**config.mk**
```make
export PLATFORM = asap7
export DESIGN_NAME = tl_qspi_arb
export DESIGN_NICKNAME = d
export VERILOG_FILES = /design/src/rtl/tl_main_pkg.sv /design/src/rtl/tlul_pkg.sv /design/src/rtl/rr_arbiter.sv /design/src/rtl/tl_qspi_arb.sv
export SDC_FILE = /design/constraint.sdc
export NUM_CORES = 1
export LEC_CHECK = 0
export BUFFER_PORTS_ARGS = -buffer_cell BUFx4_ASAP7_75t_R
export CELL_PAD_IN_SITES_DETAIL_PLACEMENT = 0
export CELL_PAD_IN_SITES_GLOBAL_PLACEMENT = 1
export CORE_MARGIN = 3
export CORE_UTILIZATION = 29
export CORNER = TC
export DETAILED_ROUTE_END_ITERATION = 12
export PLACE_DENSITY_LB_ADDON = 0.1
export SYNTH_ARGS = -nofsm -noshare
export SYNTH_HDL_FRONTEND = slang
export SYNTH_HIERARCHICAL = 1
export SYNTH_MINIMUM_KEEP_SIZE = 0
export SYNTH_SLANG_ARGS = --single-unit
export TNS_END_PERCENT = 10
```
**constraint.sdc**
```tcl
# times in ps, capacitances in fF
create_clock -name clk_i -period 450 [get_ports clk_i]
set_clock_uncertainty 15 [all_clocks]
set_input_delay 67.5 -clock clk_i [delete_from_list [all_inputs] [get_ports clk_i]]
set_output_delay 67.5 -clock clk_i [all_outputs]
set_load 2 [all_outputs]
```
**src/rtl/tl_main_pkg.sv**
```systemverilog
// Main-crossbar local types: QSPI arbiter state and watchdog default.
package tl_main_pkg;

    typedef enum logic [1:0] {
        ArbIdle,
        ArbIssue,
        ArbWait,
        ArbDrain
    } arb_state_e;

    localparam int unsigned DefTimeoutCycles = 1024;

endpackage

```
**src/rtl/tlul_pkg.sv**
```systemverilog
// Minimal TL-UL channel types shared by the crossbar blocks.
package tlul_pkg;

    typedef enum logic [2:0] {
        PutFullData    = 3'h0,
        PutPartialData = 3'h1,
        Get            = 3'h4
    } tl_a_op_e;

    typedef enum logic [2:0] {
        AccessAck     = 3'h0,
        AccessAckData = 3'h1
    } tl_d_op_e;

    typedef struct packed {
        logic        a_valid;
        tl_a_op_e    a_opcode;
        logic [2:0]  a_param;
        logic [1:0]  a_size;
        logic [7:0]  a_source;
        logic [31:0] a_address;
        logic [3:0]  a_mask;
        logic [31:0] a_data;
        logic        d_ready;
    } tl_h2d_t;

    typedef struct packed {
        logic        d_valid;
        tl_d_op_e    d_opcode;
        logic [2:0]  d_param;
        logic [1:0]  d_size;
        logic [7:0]  d_source;
        logic        d_sink;
        logic [31:0] d_data;
        logic        d_error;
        logic        a_ready;
    } tl_d2h_t;

endpackage

```
**src/rtl/rr_arbiter.sv**
```systemverilog
// M-way round-robin pick: first requester at or after ptr_i, modulo M.
module rr_arbiter #(
    parameter int unsigned M    = 2,
    parameter int unsigned IdxW = (M > 1) ? $clog2(M) : 1
) (
    input  logic [M-1:0]    req_i,
    input  logic [IdxW-1:0] ptr_i,
    output logic [M-1:0]    gnt_o,
    output logic [IdxW-1:0] idx_o,
    output logic            valid_o
);

    logic        found;
    int unsigned cand;

    always_comb begin
        gnt_o = '0;
        idx_o = '0;
        found = 1'b0;
        cand  = 0;
        for (int unsigned off = 0; off < M; off++) begin
            cand = (32'(ptr_i) + off) % M;
            if (!found && req_i[IdxW'(cand)]) begin
                found              = 1'b1;
                idx_o              = IdxW'(cand);
                gnt_o[IdxW'(cand)] = 1'b1;
            end
        end
    end

    assign valid_o = |req_i;

endmodule

```
**src/rtl/tl_qspi_arb.sv**
```systemverilog
// Shares the single QSPI TL-UL device port between M host paths, one transaction at a time.
module tl_qspi_arb
    import tlul_pkg::*;
    import tl_main_pkg::*;
#(
    parameter int unsigned M             = 2,
    parameter int unsigned TimeoutCycles = DefTimeoutCycles,
    parameter int unsigned CntW          = 11
) (
    input  logic    clk_i,
    input  logic    rst_i,
    input  tl_h2d_t tl_h_i [M],
    output tl_d2h_t tl_h_o [M],
    output tl_h2d_t tl_d_o,
    input  tl_d2h_t tl_d_i,
    output logic [M-1:0] grant_o,
    output logic    busy_o,
    output logic    timeout_o,
    output logic    stray_rsp_o
);

    localparam int unsigned IdxW = (M > 1) ? $clog2(M) : 1;

    arb_state_e      state_q, state_d;
    logic [IdxW-1:0] rr_ptr_q, rr_ptr_d;
    logic [IdxW-1:0] gidx_q, gidx_d;
    logic [M-1:0]    grant_q, grant_d;
    logic [CntW-1:0] cnt_q, cnt_d;
    tl_a_op_e        lat_op_q, lat_op_d;
    logic [7:0]      lat_src_q, lat_src_d;
    logic [1:0]      lat_size_q, lat_size_d;

    logic [M-1:0]    req;
    logic [M-1:0]    arb_gnt;
    logic [IdxW-1:0] arb_idx;
    logic            arb_valid;
    logic [IdxW-1:0] nxt_ptr;
    logic            to_hit;
    tl_h2d_t         g_h2d;

    always_comb begin
        req = '0;
        for (int unsigned i = 0; i < M; i++) begin
            req[i] = tl_h_i[i].a_valid;
        end
    end

    rr_arbiter #(.M(M), .IdxW(IdxW)) u_rr (
        .req_i   (req),
        .ptr_i   (rr_ptr_q),
        .gnt_o   (arb_gnt),
        .idx_o   (arb_idx),
        .valid_o (arb_valid)
    );

    assign nxt_ptr = (gidx_q == IdxW'(M - 1)) ? '0 : gidx_q + 1'b1;
    assign g_h2d   = tl_h_i[gidx_q];
    // A device response in the deadline cycle wins over the synthesized error.
    assign to_hit  = (TimeoutCycles != 0) && (cnt_q == CntW'(TimeoutCycles)) && !tl_d_i.d_valid;

    always_comb begin
        state_d     = state_q;
        rr_ptr_d    = rr_ptr_q;
        gidx_d      = gidx_q;
        grant_d     = grant_q;
        cnt_d       = cnt_q;
        lat_op_d    = lat_op_q;
        lat_src_d   = lat_src_q;
        lat_size_d  = lat_size_q;
        tl_d_o      = '0;
        timeout_o   = 1'b0;
        stray_rsp_o = 1'b0;
        for (int unsigned i = 0; i < M; i++) begin
            tl_h_o[i] = '0;
        end

        unique case (state_q)
            ArbIdle: begin
                tl_d_o.d_ready = 1'b1;
                stray_rsp_o    = tl_d_i.d_valid;
                if (arb_valid) begin
                    gidx_d     = arb_idx;
                    grant_d    = arb_gnt;
                    lat_op_d   = tl_h_i[arb_idx].a_opcode;
                    lat_src_d  = tl_h_i[arb_idx].a_source;
                    lat_size_d = tl_h_i[arb_idx].a_size;
                    state_d    = ArbIssue;
                end
            end
            ArbIssue: begin
                tl_d_o                 = g_h2d;
                tl_d_o.d_ready         = 1'b0;
                tl_h_o[gidx_q].a_ready = tl_d_i.a_ready;
                if (!g_h2d.a_valid) begin
                    state_d = ArbIdle;
                end else if (tl_d_i.a_ready) begin
                    cnt_d   = '0;
                    state_d = ArbWait;
                end
            end
            ArbWait: begin
                if (to_hit) begin
                    tl_h_o[gidx_q].d_valid  = 1'b1;
                    tl_h_o[gidx_q].d_error  = 1'b1;
                    tl_h_o[gidx_q].d_opcode = (lat_op_q == Get) ? AccessAckData : AccessAck;
                    tl_h_o[gidx_q].d_source = lat_src_q;
                    tl_h_o[gidx_q].d_size   = lat_size_q;
                    if (g_h2d.d_ready) begin
                        timeout_o = 1'b1;
                        state_d   = ArbDrain;
                    end
                end else begin
                    tl_h_o[gidx_q]         = tl_d_i;
                    tl_h_o[gidx_q].a_ready = 1'b0;
                    tl_d_o.d_ready         = g_h2d.d_ready;
                    if (tl_d_i.d_valid && g_h2d.d_ready) begin
                        rr_ptr_d = nxt_ptr;
                        state_d  = ArbIdle;
                    end else if (!tl_d_i.d_valid) begin
                        cnt_d = cnt_q + 1'b1;
                    end
                end
            end
            ArbDrain: begin
                tl_d_o.d_ready = 1'b1;
                if (tl_d_i.d_valid) begin
                    rr_ptr_d = nxt_ptr;
                    state_d  = ArbIdle;
                end
            end
            default: state_d = ArbIdle;
        endcase

        // Outputs are forced quiet while reset is held, so an abort never leaks a response.
        if (rst_i) begin
            tl_d_o      = '0;
            timeout_o   = 1'b0;
            stray_rsp_o = 1'b0;
            for (int unsigned i = 0; i < M; i++) begin
                tl_h_o[i] = '0;
            end
        end
    end

    assign grant_o = (!rst_i && state_q != ArbIdle) ? grant_q : '0;
    assign busy_o  = !rst_i && (state_q != ArbIdle);

    always_ff @(posedge clk_i) begin
        if (rst_i) begin
            state_q    <= ArbIdle;
            rr_ptr_q   <= '0;
            gidx_q     <= '0;
            grant_q    <= '0;
            cnt_q      <= '0;
            lat_op_q   <= PutFullData;
            lat_src_q  <= '0;
            lat_size_q <= '0;
        end else begin
            state_q    <= state_d;
            rr_ptr_q   <= rr_ptr_d;
            gidx_q     <= gidx_d;
            grant_q    <= grant_d;
            cnt_q      <= cnt_d;
            lat_op_q   <= lat_op_d;
            lat_src_q  <= lat_src_d;
            lat_size_q <= lat_size_d;
        end
    end

endmodule

```
Yosys cells after proc, flatten, opt, wreduce, memory -nomap -nowiden
Index checks and enable logic that the tools add are counted.
{ "word_totals": {"ramBits": 0, "word_cells": 131, "latch_bits": 0, "ff_bits": 30, "output_inout_bits": 195, "n_memories": 0, "romBits": 0, "in_bits": 226} }
{ "classes": {"shifts": 0, "multipliers": 0, "mux": 72, "bitwise": 5, "n_lt_le_gt_ge": 7, "add_sub_neg": 3, "div_mod_pow": 0, "n_eq_ne": 16, "reduce_logical": 20} }
{ "ops": {"columns": ["cell", "count"], "rows": [
  ["104-bit bitwise mux", 5],
  ["52-bit demux with 1-bit select", 7],
  ["86-bit two-way mux", 4],
  ["85-bit two-way mux", 4],
  ["104-bit AND", 2],
  ["104-bit two-way mux", 2],
  ["104-bit case mux with 2 select lines", 1],
  ["52-bit two-way mux", 2],
  ["11-bit two-way mux", 5],
  ["51-bit two-way mux", 1],
  ["45-bit two-way mux", 1],
  ["43-bit two-way mux", 1],
  ["1-bit two-way mux", 22],
  ["2-bit two-way mux", 11],
  ["11-bit case mux with 2 select lines", 1],
  ["2-bit != test, second input constant", 8],
  ["11-bit by 1-bit adder with 11-bit output, second input constant", 1],
  ["11-bit == test, second input constant", 1],
  ["3-bit != test, second input constant", 3],
  ["2-bit case mux with 4 select lines", 1],
  ["1-bit logical AND", 7],
  ["6-bit AND reduction", 1],
  ["2-bit nonzero test", 3],
  ["5-bit AND reduction", 1],
  ["18 further kinds", 28]
]} }

Longest topological paths before layout
Gate-level depths: netlist of the first run.
{ "depth": {"ltp_word": 12, "mapped_depth": 8, "ltp_nobuf": 6} }

By module
The synthesis of the first run kept the hierarchy.
{ "modules_own_cells": {"columns": ["mod", "n_inst", "seq_area_each_um2", "area_per_inst_um2", "cells_per_inst"], "rows": [
  ["tl_qspi_arb", 1, 8.748, 61.469, 622],
  ["rr_arbiter", 1, 0.000, 0.467, 5]
]} }

Worst setup path before layout of the first run
OpenSTA, ideal clock, no wires.
{ "synth_timing": {"path_kind": "reg2out", "from": "register cnt_q[1]", "to": "output tl_h_o[35] (netlist name)", "slack_ps": 106.8, "n_path_buf": 1, "t_arrival_ps": 260.7, "stages_incl_launch_ff": 8, "required_ps": 367.5, "cell_sequence": "DFFHQNx1 -> AND3x1 -> AND4x1 -> NAND2x1 -> BUFx3 -> NOR2x1 -> AO21x1 -> AND2x2"} }
{ "synth_rtl": {"columns": ["element", "line_no", "source"], "rows": [
  ["start, declared", "tl_qspi_arb.sv:28", "logic [CntW-1:0] cnt_q, cnt_d;"],
  ["start signal, assigned", "tl_qspi_arb.sv:163", "cnt_q <= cnt_d;"],
  ["end, declared", "tl_qspi_arb.sv:13", "output tl_d2h_t tl_h_o [M],"]
]} }

==> flow_metrics.tcl, run 1 <==
set metrics [dict create \
    min_period_over_period_pct 101.8 \
    netSwitchingFraction_pct 34.70 \
    cellInternalPower_w 0.0003152 \
    synth_ff_type "DFFHQNx1" \
    critPathLaunchType "flop" \
    worstPathCellList "AND4x1, AND3x1, NAND2x1, BUFx16f, NOR2x1, AO21x1, AND2x2, BUFx4" \
    numCtsBuffers 5 \
    worstPathRequired_ps 368 \
    drt_iter0_drc 178 \
    postLayoutCellArea_um2 106.1 \
    synth-warning-count 33 \
    maxSlewViolCount 0 \
    placed_cell_area_um2 104.4 \
    status "complete, but fails checks" \
    grt_pass1_vias 6455 \
    area_growth_pct 71.26 \
    combPwrFrac_pct 65.1 \
    critPathTopFamily "simple AND/OR/NAND/NOR gates" \
    drive_above_1_share_pct 67.46 \
    grt_overflow 0 \
    finalSetupTns_ps -89.58 \
    io_pins 421 \
    fin_util_pct 50.84 \
    cpMaxStageDelayCell "DFFHQNx1" \
    track_usage_pct 9.033 \
    cp.arrival_ps 376 \
    powerDensity_nw_per_um2 4553 \
    cts_max_level 2 \
    hold_buffers 0 \
    chipHeight_um 20.61 \
    rr_endpoint "cnt_q[6]" \
    final_nets 1233 \
    p_seq_share_pct 21.8 \
    leakagePower_nw 128.8 \
    fin_crit_ps 458.0 \
    relSlewSlack_pct 55.67 \
    remaining_drc_errors 0 \
    hold_path_class "in -> reg" \
    vias_per_cell 6.438 \
    ys_seq_area_share_pct 14.12 \
    p_sw_w 0.0001676 \
    tritoncts "built" \
    synth_area_leader_cell "AND2x2" \
    slowest_delay_ps 67 \
    num-fill-cells 1195 \
    synth.distinct_cells 32 \
    ys_seq_elements 30 \
    hold_path_end "lat_size_q[0]" \
    synthTopCellsByArea "AND2x2 (28%), AO21x1 (15%), DFFHQNx1 (14%)" \
    synth_cells 627 \
    place_congestion 0.5599 \
    grt_max_degree 99 \
    max_cap_violations 0 \
    failed_checks "setup timing" \
    drt_first_pass_iters 2 \
    crit_fanout 98 \
    portBuffers 420 \
    cts_sinks 30 \
    initial_utilization_pct 29.69 \
    rows 53 \
    routedWlPerCell_um 3.043 \
    ir_worst_vdd_mv 2.049 \
    yosysTopAreaCellShare_pct 27.54 \
    path_buf_inv 2 \
    setup_viol 14 \
    synth_nets 853 \
    post-dp-hpwl_um 2931 \
    worst_slack_ps -8.024 \
    finalPower_w 0.0004829 \
    crit_type "reg -> out" \
    synth_area_per_cell_um2 0.09878 \
    crit_start "cnt_q[6]" \
    cts-root-buf "BUFx4" \
    pwr-share-clk_pct 13.1 \
    synth_area_um2 61.94 \
    die_x_um 20.61 \
    coreArea_um2 208.6 \
    hold_viol 0 \
    wl_um 3390 \
    hold_depth 2 \
    grt_pass1_wl_um 4617 \
    r2r_cells 7 \
    vias 7172 \
    rrSetupSlack_ps 102 \
    diodes 0 \
    place_ws_ps 59.81 \
    synth_common_cells "AND2x2 (195), AO21x1 (104), AND3x1 (90), BUFx2 (50), DFFHQNx1 (30)" \
    timing.rr.start "gidx_q" \
    clkTransAtPathRegs_ps 21 \
    yosysMostFrequentCell "AND2x2" \
    max_freq_ghz 2.183 \
    die-area_um2 424.9 \
    synthArstFlopShare_pct 0 \
    clk_latency_ps 54 \
    worstHoldStart "rst_i" \
    end_kind "output port" \
    clockBufferDepth 2 \
    worst_slew_pin_slew_ps 141.8 \
    antenna_left 0 \
]
[sequential cells by signal, indices dropped and copies added, names as in the netlist]
register / flops
lat_size_q: 2
rr_ptr_q: 1
grant_q: 2
state_q: 2
lat_op_q: 3
gidx_q: 1
cnt_q: 11
lat_src_q: 8
[power by group through the flow]
stage	logic [W]	clock network, W	registers, W
detailed placement	0.000318	0	0.000108
global route	0.000331	0.0000676	0.000106
floorplan	0.000204	0	0.000105
global placement	0.000318	0	0.000109
finish	0.000315	0.0000631	0.000105
CTS	0.000319	0.0000650	0.000105
[kinds of logic after synthesis]
kind of cell | share of synthesized area [%]
and+or+nand+nor | 50.09
AOI/OAI and AO/OA | 25.33
buffers and inverters | 9.652
DFF | 14.12
xor gates and xnor gates | 0.8004
[worst register-to-register path: stages (launching register included)]
cell and delay (ps):
DFFHQNx2 68, BUFx6f 45, AND2x2 43, AOI21x1 14, OR3x1 55, AO21x2 43, XOR2x2 37, AND2x4 18
[metal layers]
layer  share of wire (%)  routed length (um)  up-vias  global-route usage (%)
M1                     -                   -     2864                       -
M7                     0                   0        -                       0
M2                    29                 997     3438                   14.86
M3                    36                1224      617                   14.30
M4                    19                 640      253                   8.585
M5                    16                 527        0                   7.886
M6                     0                   0        0                       0
[how the worst max path moves through the flow]
stage | to | cells past startpoint
6_report | tl_h_o[36] | 8
5_1_grt | tl_h_o[37] | 8
4_1_cts | tl_h_o[39] | 8
3_5_place_dp | tl_h_o[39] | 9
3_3_place_gp | tl_h_o[39] | 9
2_1_floorplan | tl_h_o[35] | 7
[cells in the final DEF (no fill, tap or decap), types with 2 or more instances in the layout]
cell        n
DFFHQNx1   29
AND4x1      6
OR4x1       2
BUFx3       9
INVx1      25
AO21x1    104
BUFx6f      5
OA21x2      8
NOR2x1     14
AND2x2    195
OAI21x1     3
OR3x1       8
NAND2x1    24
OA211x2    20
AO32x1      2
AOI21x1     3
NOR2x2      3
AOI211x1   13
BUFx4     425
AND2x4      2
XOR2x2      2
AND3x1     90
[area by class of cell]
class | count | area, um^2 | share of cell area [%]
well taps | 106 | 3.091 | 2.914
inverters | 27 | 1.225 | 1.155
flip-flops and latches | 30 | 8.763 | 8.261
multi-input cells | 508 | 47.39 | 44.67
repair buffers | 435 | 44.70 | 42.14
clock buffers | 8 | 0.9040 | 0.8522
[metrics by stage]
| step | instances | hold slack, ps |
|---|---|---|
| 2_1_floorplan | 627 | 40.92 |
| 3_3_place_gp | 1101 | 43.96 |
| 3_5_place_dp | 1101 | 43.85 |
| 4_1_cts | 1109 | 34.31 |
| 5_1_grt | 1114 | 34.41 |
| 6_report | 1114 | 35.42 |
[timing repair]
action | 4_1_cts | 5_1_grt
setup buffers | 0 | 5
gates resized for setup | 0 | 5
setup endpoints to repair | 0 | 16
(Power assumes the default switching activity.)
==> inputs of run 2 (changes only) <==
Settings changed: SETUP_SLACK_MARGIN from default to 5.0.
==> flow_metrics.tcl, run 2 (synthesis gave the netlist of run 1 again) <==
set metrics [dict create \
    timing.rr.start "gidx_q" \
    final_cells 1117 \
    critPathTopFamily "simple AND/OR/NAND/NOR gates" \
    clockBufferDepth 2 \
    cts_max_level 2 \
    drt_first_pass_iters 3 \
    chipHeight_um 20.61 \
    dp_cells 1101 \
    final_nets 1236 \
    path_buf_inv 2 \
    rrSetupSlack_ps 101 \
    relSlewSlack_pct 57.92 \
    place_congestion 0.5599 \
    coreArea_um2 208.6 \
    die-area_um2 424.9 \
    track_usage_pct 9.033 \
    clkTransAtPathRegs_ps 20 \
    remaining_drc_errors 0 \
    crit_cells 8 \
    grt_pass1_wl_um 4617 \
    cts-root-buf "BUFx4" \
    postLayoutCellArea_um2 106.5 \
    hold_path_class "in -> reg" \
    vias 7129 \
    final_cell_mix "BUFx4 (425), AND2x2 (195), AO21x1 (104), AND3x1 (89), DFFHQNx1 (29)" \
    worst_slew_pin_slew_ps 134.6 \
    grt_pass1_vias 6455 \
    hold_viol 0 \
    portBuffers 420 \
    area_growth_pct 71.94 \
    grt_max_degree 99 \
    drive_above_1_share_pct 67.75 \
    powerDensity_nw_per_um2 4536 \
    fin_crit_ps 431.4 \
    max_cap_violations 0 \
    rsz0062_at_grt "no" \
    min_period_over_period_pct 95.86 \
    m3_length_um 1225 \
    regArea_um2 8.763 \
    setup_viol 0 \
    finalPower_w 0.0004831 \
    rows 53 \
    wl_um 3410 \
    critPathLaunchType "flop" \
    cpMaxStageDelayCell "DFFHQNx1" \
    numCtsBuffers 5 \
    r2r_cells 7 \
    crit_start "cnt_q[0]" \
    io_pins 421 \
    m4WireLength_um 634 \
    max_freq_ghz 2.318 \
    top_layer_used "M5" \
    grt_overflow 0 \
    leakagePower_nw 129.8 \
    vias_per_cell 6.382 \
    ir_worst_vdd_mv 2.048 \
    multiInputGateArea_um2 47.46 \
    largestRegisters "cnt_q: 11 flops, lat_src_q: 8 flops, lat_op_q: 3 flops" \
    largest_reg_flops 11 \
    m2_length_um 1022 \
    status "completed" \
    end_kind "output port" \
    cp.arrival_ps 349 \
    post-dp-hpwl_um 2931 \
    regMostFlops "cnt_q" \
    finalSetupTns_ps 0 \
    initial_utilization_pct 29.69 \
    worstHoldStart "rst_i" \
    antenna_left 0 \
    hold_buffers 0 \
    worstPathRequired_ps 368 \
    routedWlPerCell_um 3.053 \
    crit_type "reg -> out" \
    slowest_delay_ps 63 \
    rr_endpoint "cnt_q[7]" \
    diodes 0 \
    cts_sinks 30 \
    placed_cell_area_um2 104.4 \
    fin_util_pct 51.04 \
    die_x_um 20.61 \
    maxSlewViolCount 0 \
    clk_latency_ps 54 \
    tritoncts "built" \
    num-fill-cells 1198 \
    crit_fanout 49 \
    worstPathCellList "AND3x1, AND4x1, NAND2x2, BUFx16f, NOR2x1, AO21x1, AND2x2, BUFx4" \
    drt_iter0_drc 148 \
    crit_end "tl_h_o[36]" \
    final_common_cell "BUFx4" \
]
run 2: changes by cell type in the layout (fill, tap and decap cells not counted), sizes merged:
cell  previous run  this run
BUF            443       446
run 2: layer usage:
| metal | track usage, % | vias up |
|---|---|---|
| M1 | - | 2870 |
| M2 | 14.86 | 3398 |
| M3 | 14.30 | 608 |
| M4 | 8.585 | 253 |
| M5 | 7.886 | 0 |
| M6 | 0 | 0 |
| M7 | 0 | - |
run 2: worst min path at each step:
stage                          endpoint  cells after the start
final                      lat_src_q[5]                      2
after global routing       lat_src_q[2]                      2
after CTS                 lat_size_q[0]                      2
after detailed placement    lat_op_q[2]                      1
after global placement      lat_op_q[2]                      1
after floorplan             lat_op_q[0]                      1
run 2: per-stage QoR:
step,worst slack (ps),hold WS (ps)
after CTS,5.999,34.31
after detailed placement,59.81,43.85
after global placement,62.88,43.96
final,18.61,35.82
after global routing,8.700,35.27
after floorplan,106.8,40.92
run 2: final cells by class:
type / instances / area share [%]
inverters: 27 / 1.150
clock buffers: 8 / 0.8489
repair buffers: 438 / 42.31
flip-flops and latches: 30 / 8.228
well taps: 106 / 2.903
multi-input cells: 508 / 44.56
run 2: power breakdown:
part           total [W]  internal [W]  switching, W
logic           0.000315      0.000185      0.000130
registers       0.000105     0.0000949     0.0000103
clock network  0.0000633     0.0000355     0.0000277
run 2: what timing repair did:
item                       in CTS  in global routing
setup endpoints to repair       0                 40
setup buffers                   0                  7
resized for setup               0                  7
run 2: worst register-to-register path, delay by kind of cell (launching register included):
family	cells	stage delay, ps
simple gates	4	151
buf+inv	1	42
compound gates	2	60
flops	1	71
==> inputs of run 3 (changes only) <==
Settings changed: CORE_ASPECT_RATIO from default to 1.4.
==> flow_metrics.tcl, run 3 (synthesis gave the netlist of run 1 again) <==
set metrics [dict create \
    portBuffers 420 \
    dp_cells 1130 \
    coreArea_um2 209.4 \
    drt_iter0_drc 110 \
    grt_pass1_vias 6749 \
    cellInternalPower_w 0.0003054 \
    remaining_drc_errors 0 \
    diodes 0 \
    top_layer_used "M5" \
    cp.arrival_ps 354 \
    m2_length_um 1024 \
    hold_buffers 0 \
    crit_end "tl_h_o[89]" \
    chipHeight_um 23.29 \
    place_congestion 0.5662 \
    worstHoldStart "rst_i" \
    worst_slew_pin_slew_ps 122.8 \
    grt_overflow 0 \
    worstPathRequired_ps 368 \
    final_common_cell "BUFx4" \
    die-area_um2 427.4 \
    hold_viol 0 \
    final_nets 1239 \
    status "completed" \
    crit_type "reg -> out" \
    post-dp-hpwl_um 3110 \
    final_cell_mix "BUFx4 (426), AND2x2 (195), AO21x1 (104), AND3x1 (90), DFFHQNx1 (29)" \
    clk_latency_ps 55 \
    largest_reg_flops 11 \
    max_freq_ghz 2.290 \
    drive_above_1_share_pct 67.46 \
    rr_endpoint "cnt_q[7]" \
    track_usage_pct 9.559 \
    leakagePower_nw 129.0 \
    rsz0062_at_grt "no" \
    tritoncts "built" \
    routedWlPerCell_um 3.131 \
    io_pins 421 \
    drt_first_pass_iters 4 \
    pwr-share-clk_pct 11.9 \
    wl_um 3569 \
    maxSlewViolCount 0 \
    vias 7175 \
    regMostFlops "cnt_q" \
    rrSetupSlack_ps 100 \
    crit_start "cnt_q[7]" \
    m4WireLength_um 646 \
    final_cells 1140 \
    grt_pass1_wl_um 4847 \
    antenna_left 0 \
    p_seq_share_pct 22.0 \
    crit_fanout 29 \
    r2r_cells 7 \
    timing.rr.start "gidx_q" \
    min_period_over_period_pct 97.05 \
    hold_path_class "in -> reg" \
    relSlewSlack_pct 61.62 \
    initial_utilization_pct 29.57 \
    grt_max_degree 56 \
    clockBufferDepth 2 \
    p_sw_w 0.0001704 \
    numCtsBuffers 5 \
    cts-root-buf "BUFx4" \
    die_x_um 18.35 \
    netSwitchingFraction_pct 35.81 \
    powerDensity_nw_per_um2 4460 \
    rows 63 \
    ir_worst_vdd_mv 1.412 \
    end_kind "output port" \
    fin_crit_ps 436.7 \
    critPathLaunchType "flop" \
    clkTransAtPathRegs_ps 21 \
    largestRegisters "cnt_q: 11 flops, lat_src_q: 8 flops, lat_op_q: 3 flops" \
    finalSetupTns_ps 0 \
    cts_max_level 2 \
    vias_per_cell 6.294 \
    combPwrFrac_pct 66.1 \
    max_cap_violations 0 \
    area_growth_pct 72.29 \
    m3_length_um 1389 \
    setup_viol 0 \
    cts_sinks 30 \
]
==> run 3: cell count changes in the layout (fill, tap and decap cells not counted), sizes merged <==
cell,before,now
INV,27,29
BUF,446,447
==> run 3: per-stage QoR <==
| step | power [W] | utilization (%) | hold slack [ps] | setup slack (ps) | cell area, um^2 |
|---|---|---|---|---|---|
| final | 0.0004760 | 50.95 | 31.07 | 13.30 | 106.7 |
| after global routing | 0.0004959 | 50.95 | 31.22 | 5.358 | 106.7 |
| after CTS | 0.0004821 | 50.88 | 31.18 | 9.531 | 106.6 |
| after detailed placement | 0.0004267 | 50.47 | 42.78 | 55.10 | 105.7 |
| after global placement | 0.0004265 | 50.47 | 43.31 | 59.64 | 105.7 |
| after floorplan | 0.0003090 | - | 40.92 | 106.8 | 61.94 |
==> run 3: final cells by class <==
| cell class | instances | area, um^2 |
|---|---|---|
| clock buffers | 6 | 0.6269 |
| clock inverters | 2 | 0.1458 |
| fillers | 1225 | 102.7 |
| inverters | 27 | 1.225 |
| multi-input cells | 508 | 47.27 |
| flip-flops and latches | 30 | 8.763 |
| well taps | 126 | 3.674 |
| repair buffers | 441 | 45.01 |
==> run 3: worst min-delay path by stage <==
stage	depth (start not counted)	end	slack, ps
floorplan	1	lat_op_q[0]	41
global placement	1	lat_op_q[0]	43
detailed placement	1	lat_op_q[0]	43
CTS	2	lat_size_q[1]	31
global route	2	lat_size_q[1]	31
finish	2	lat_size_q[1]	31
==> run 3: timing repair <==
action | in CTS | in global routing
setup endpoints to repair | 1 | 47
cloned | 1 | 0
setup buffers | 0 | 1
resized for setup | 0 | 1
==> run 3: power groups by stage <==
stage	registers [W]	clock network [W]	logic, W
3_3_place_gp	0.000109	0	0.000318
2_1_floorplan	0.000105	0	0.000204
5_1_grt	0.000106	0.0000594	0.000331
6_report	0.000105	0.0000567	0.000314
4_1_cts	0.000105	0.0000576	0.000319
3_5_place_dp	0.000108	0	0.000318
==> run 3: worst max-delay path, stage by stage, from the launching register on <==
cell and delay [ps]:
DFFHQNx1 70, AND4x1 35, AND3x1 41, NAND2x2 24, BUFx10 35, NOR2x1 15, AO21x1 21, AND2x2 21
BUFx4 26
==> run 3: layer usage <==
| layer | vias to the layer above | track usage (%) |
|---|---|---|
| M5 | 0 | 7.329 |
| M6 | 0 | 0 |
| M1 | 2876 | - |
| M3 | 581 | 16.58 |
| M7 | - | 0 |
| M4 | 227 | 8.994 |
| M2 | 3491 | 15.05 |
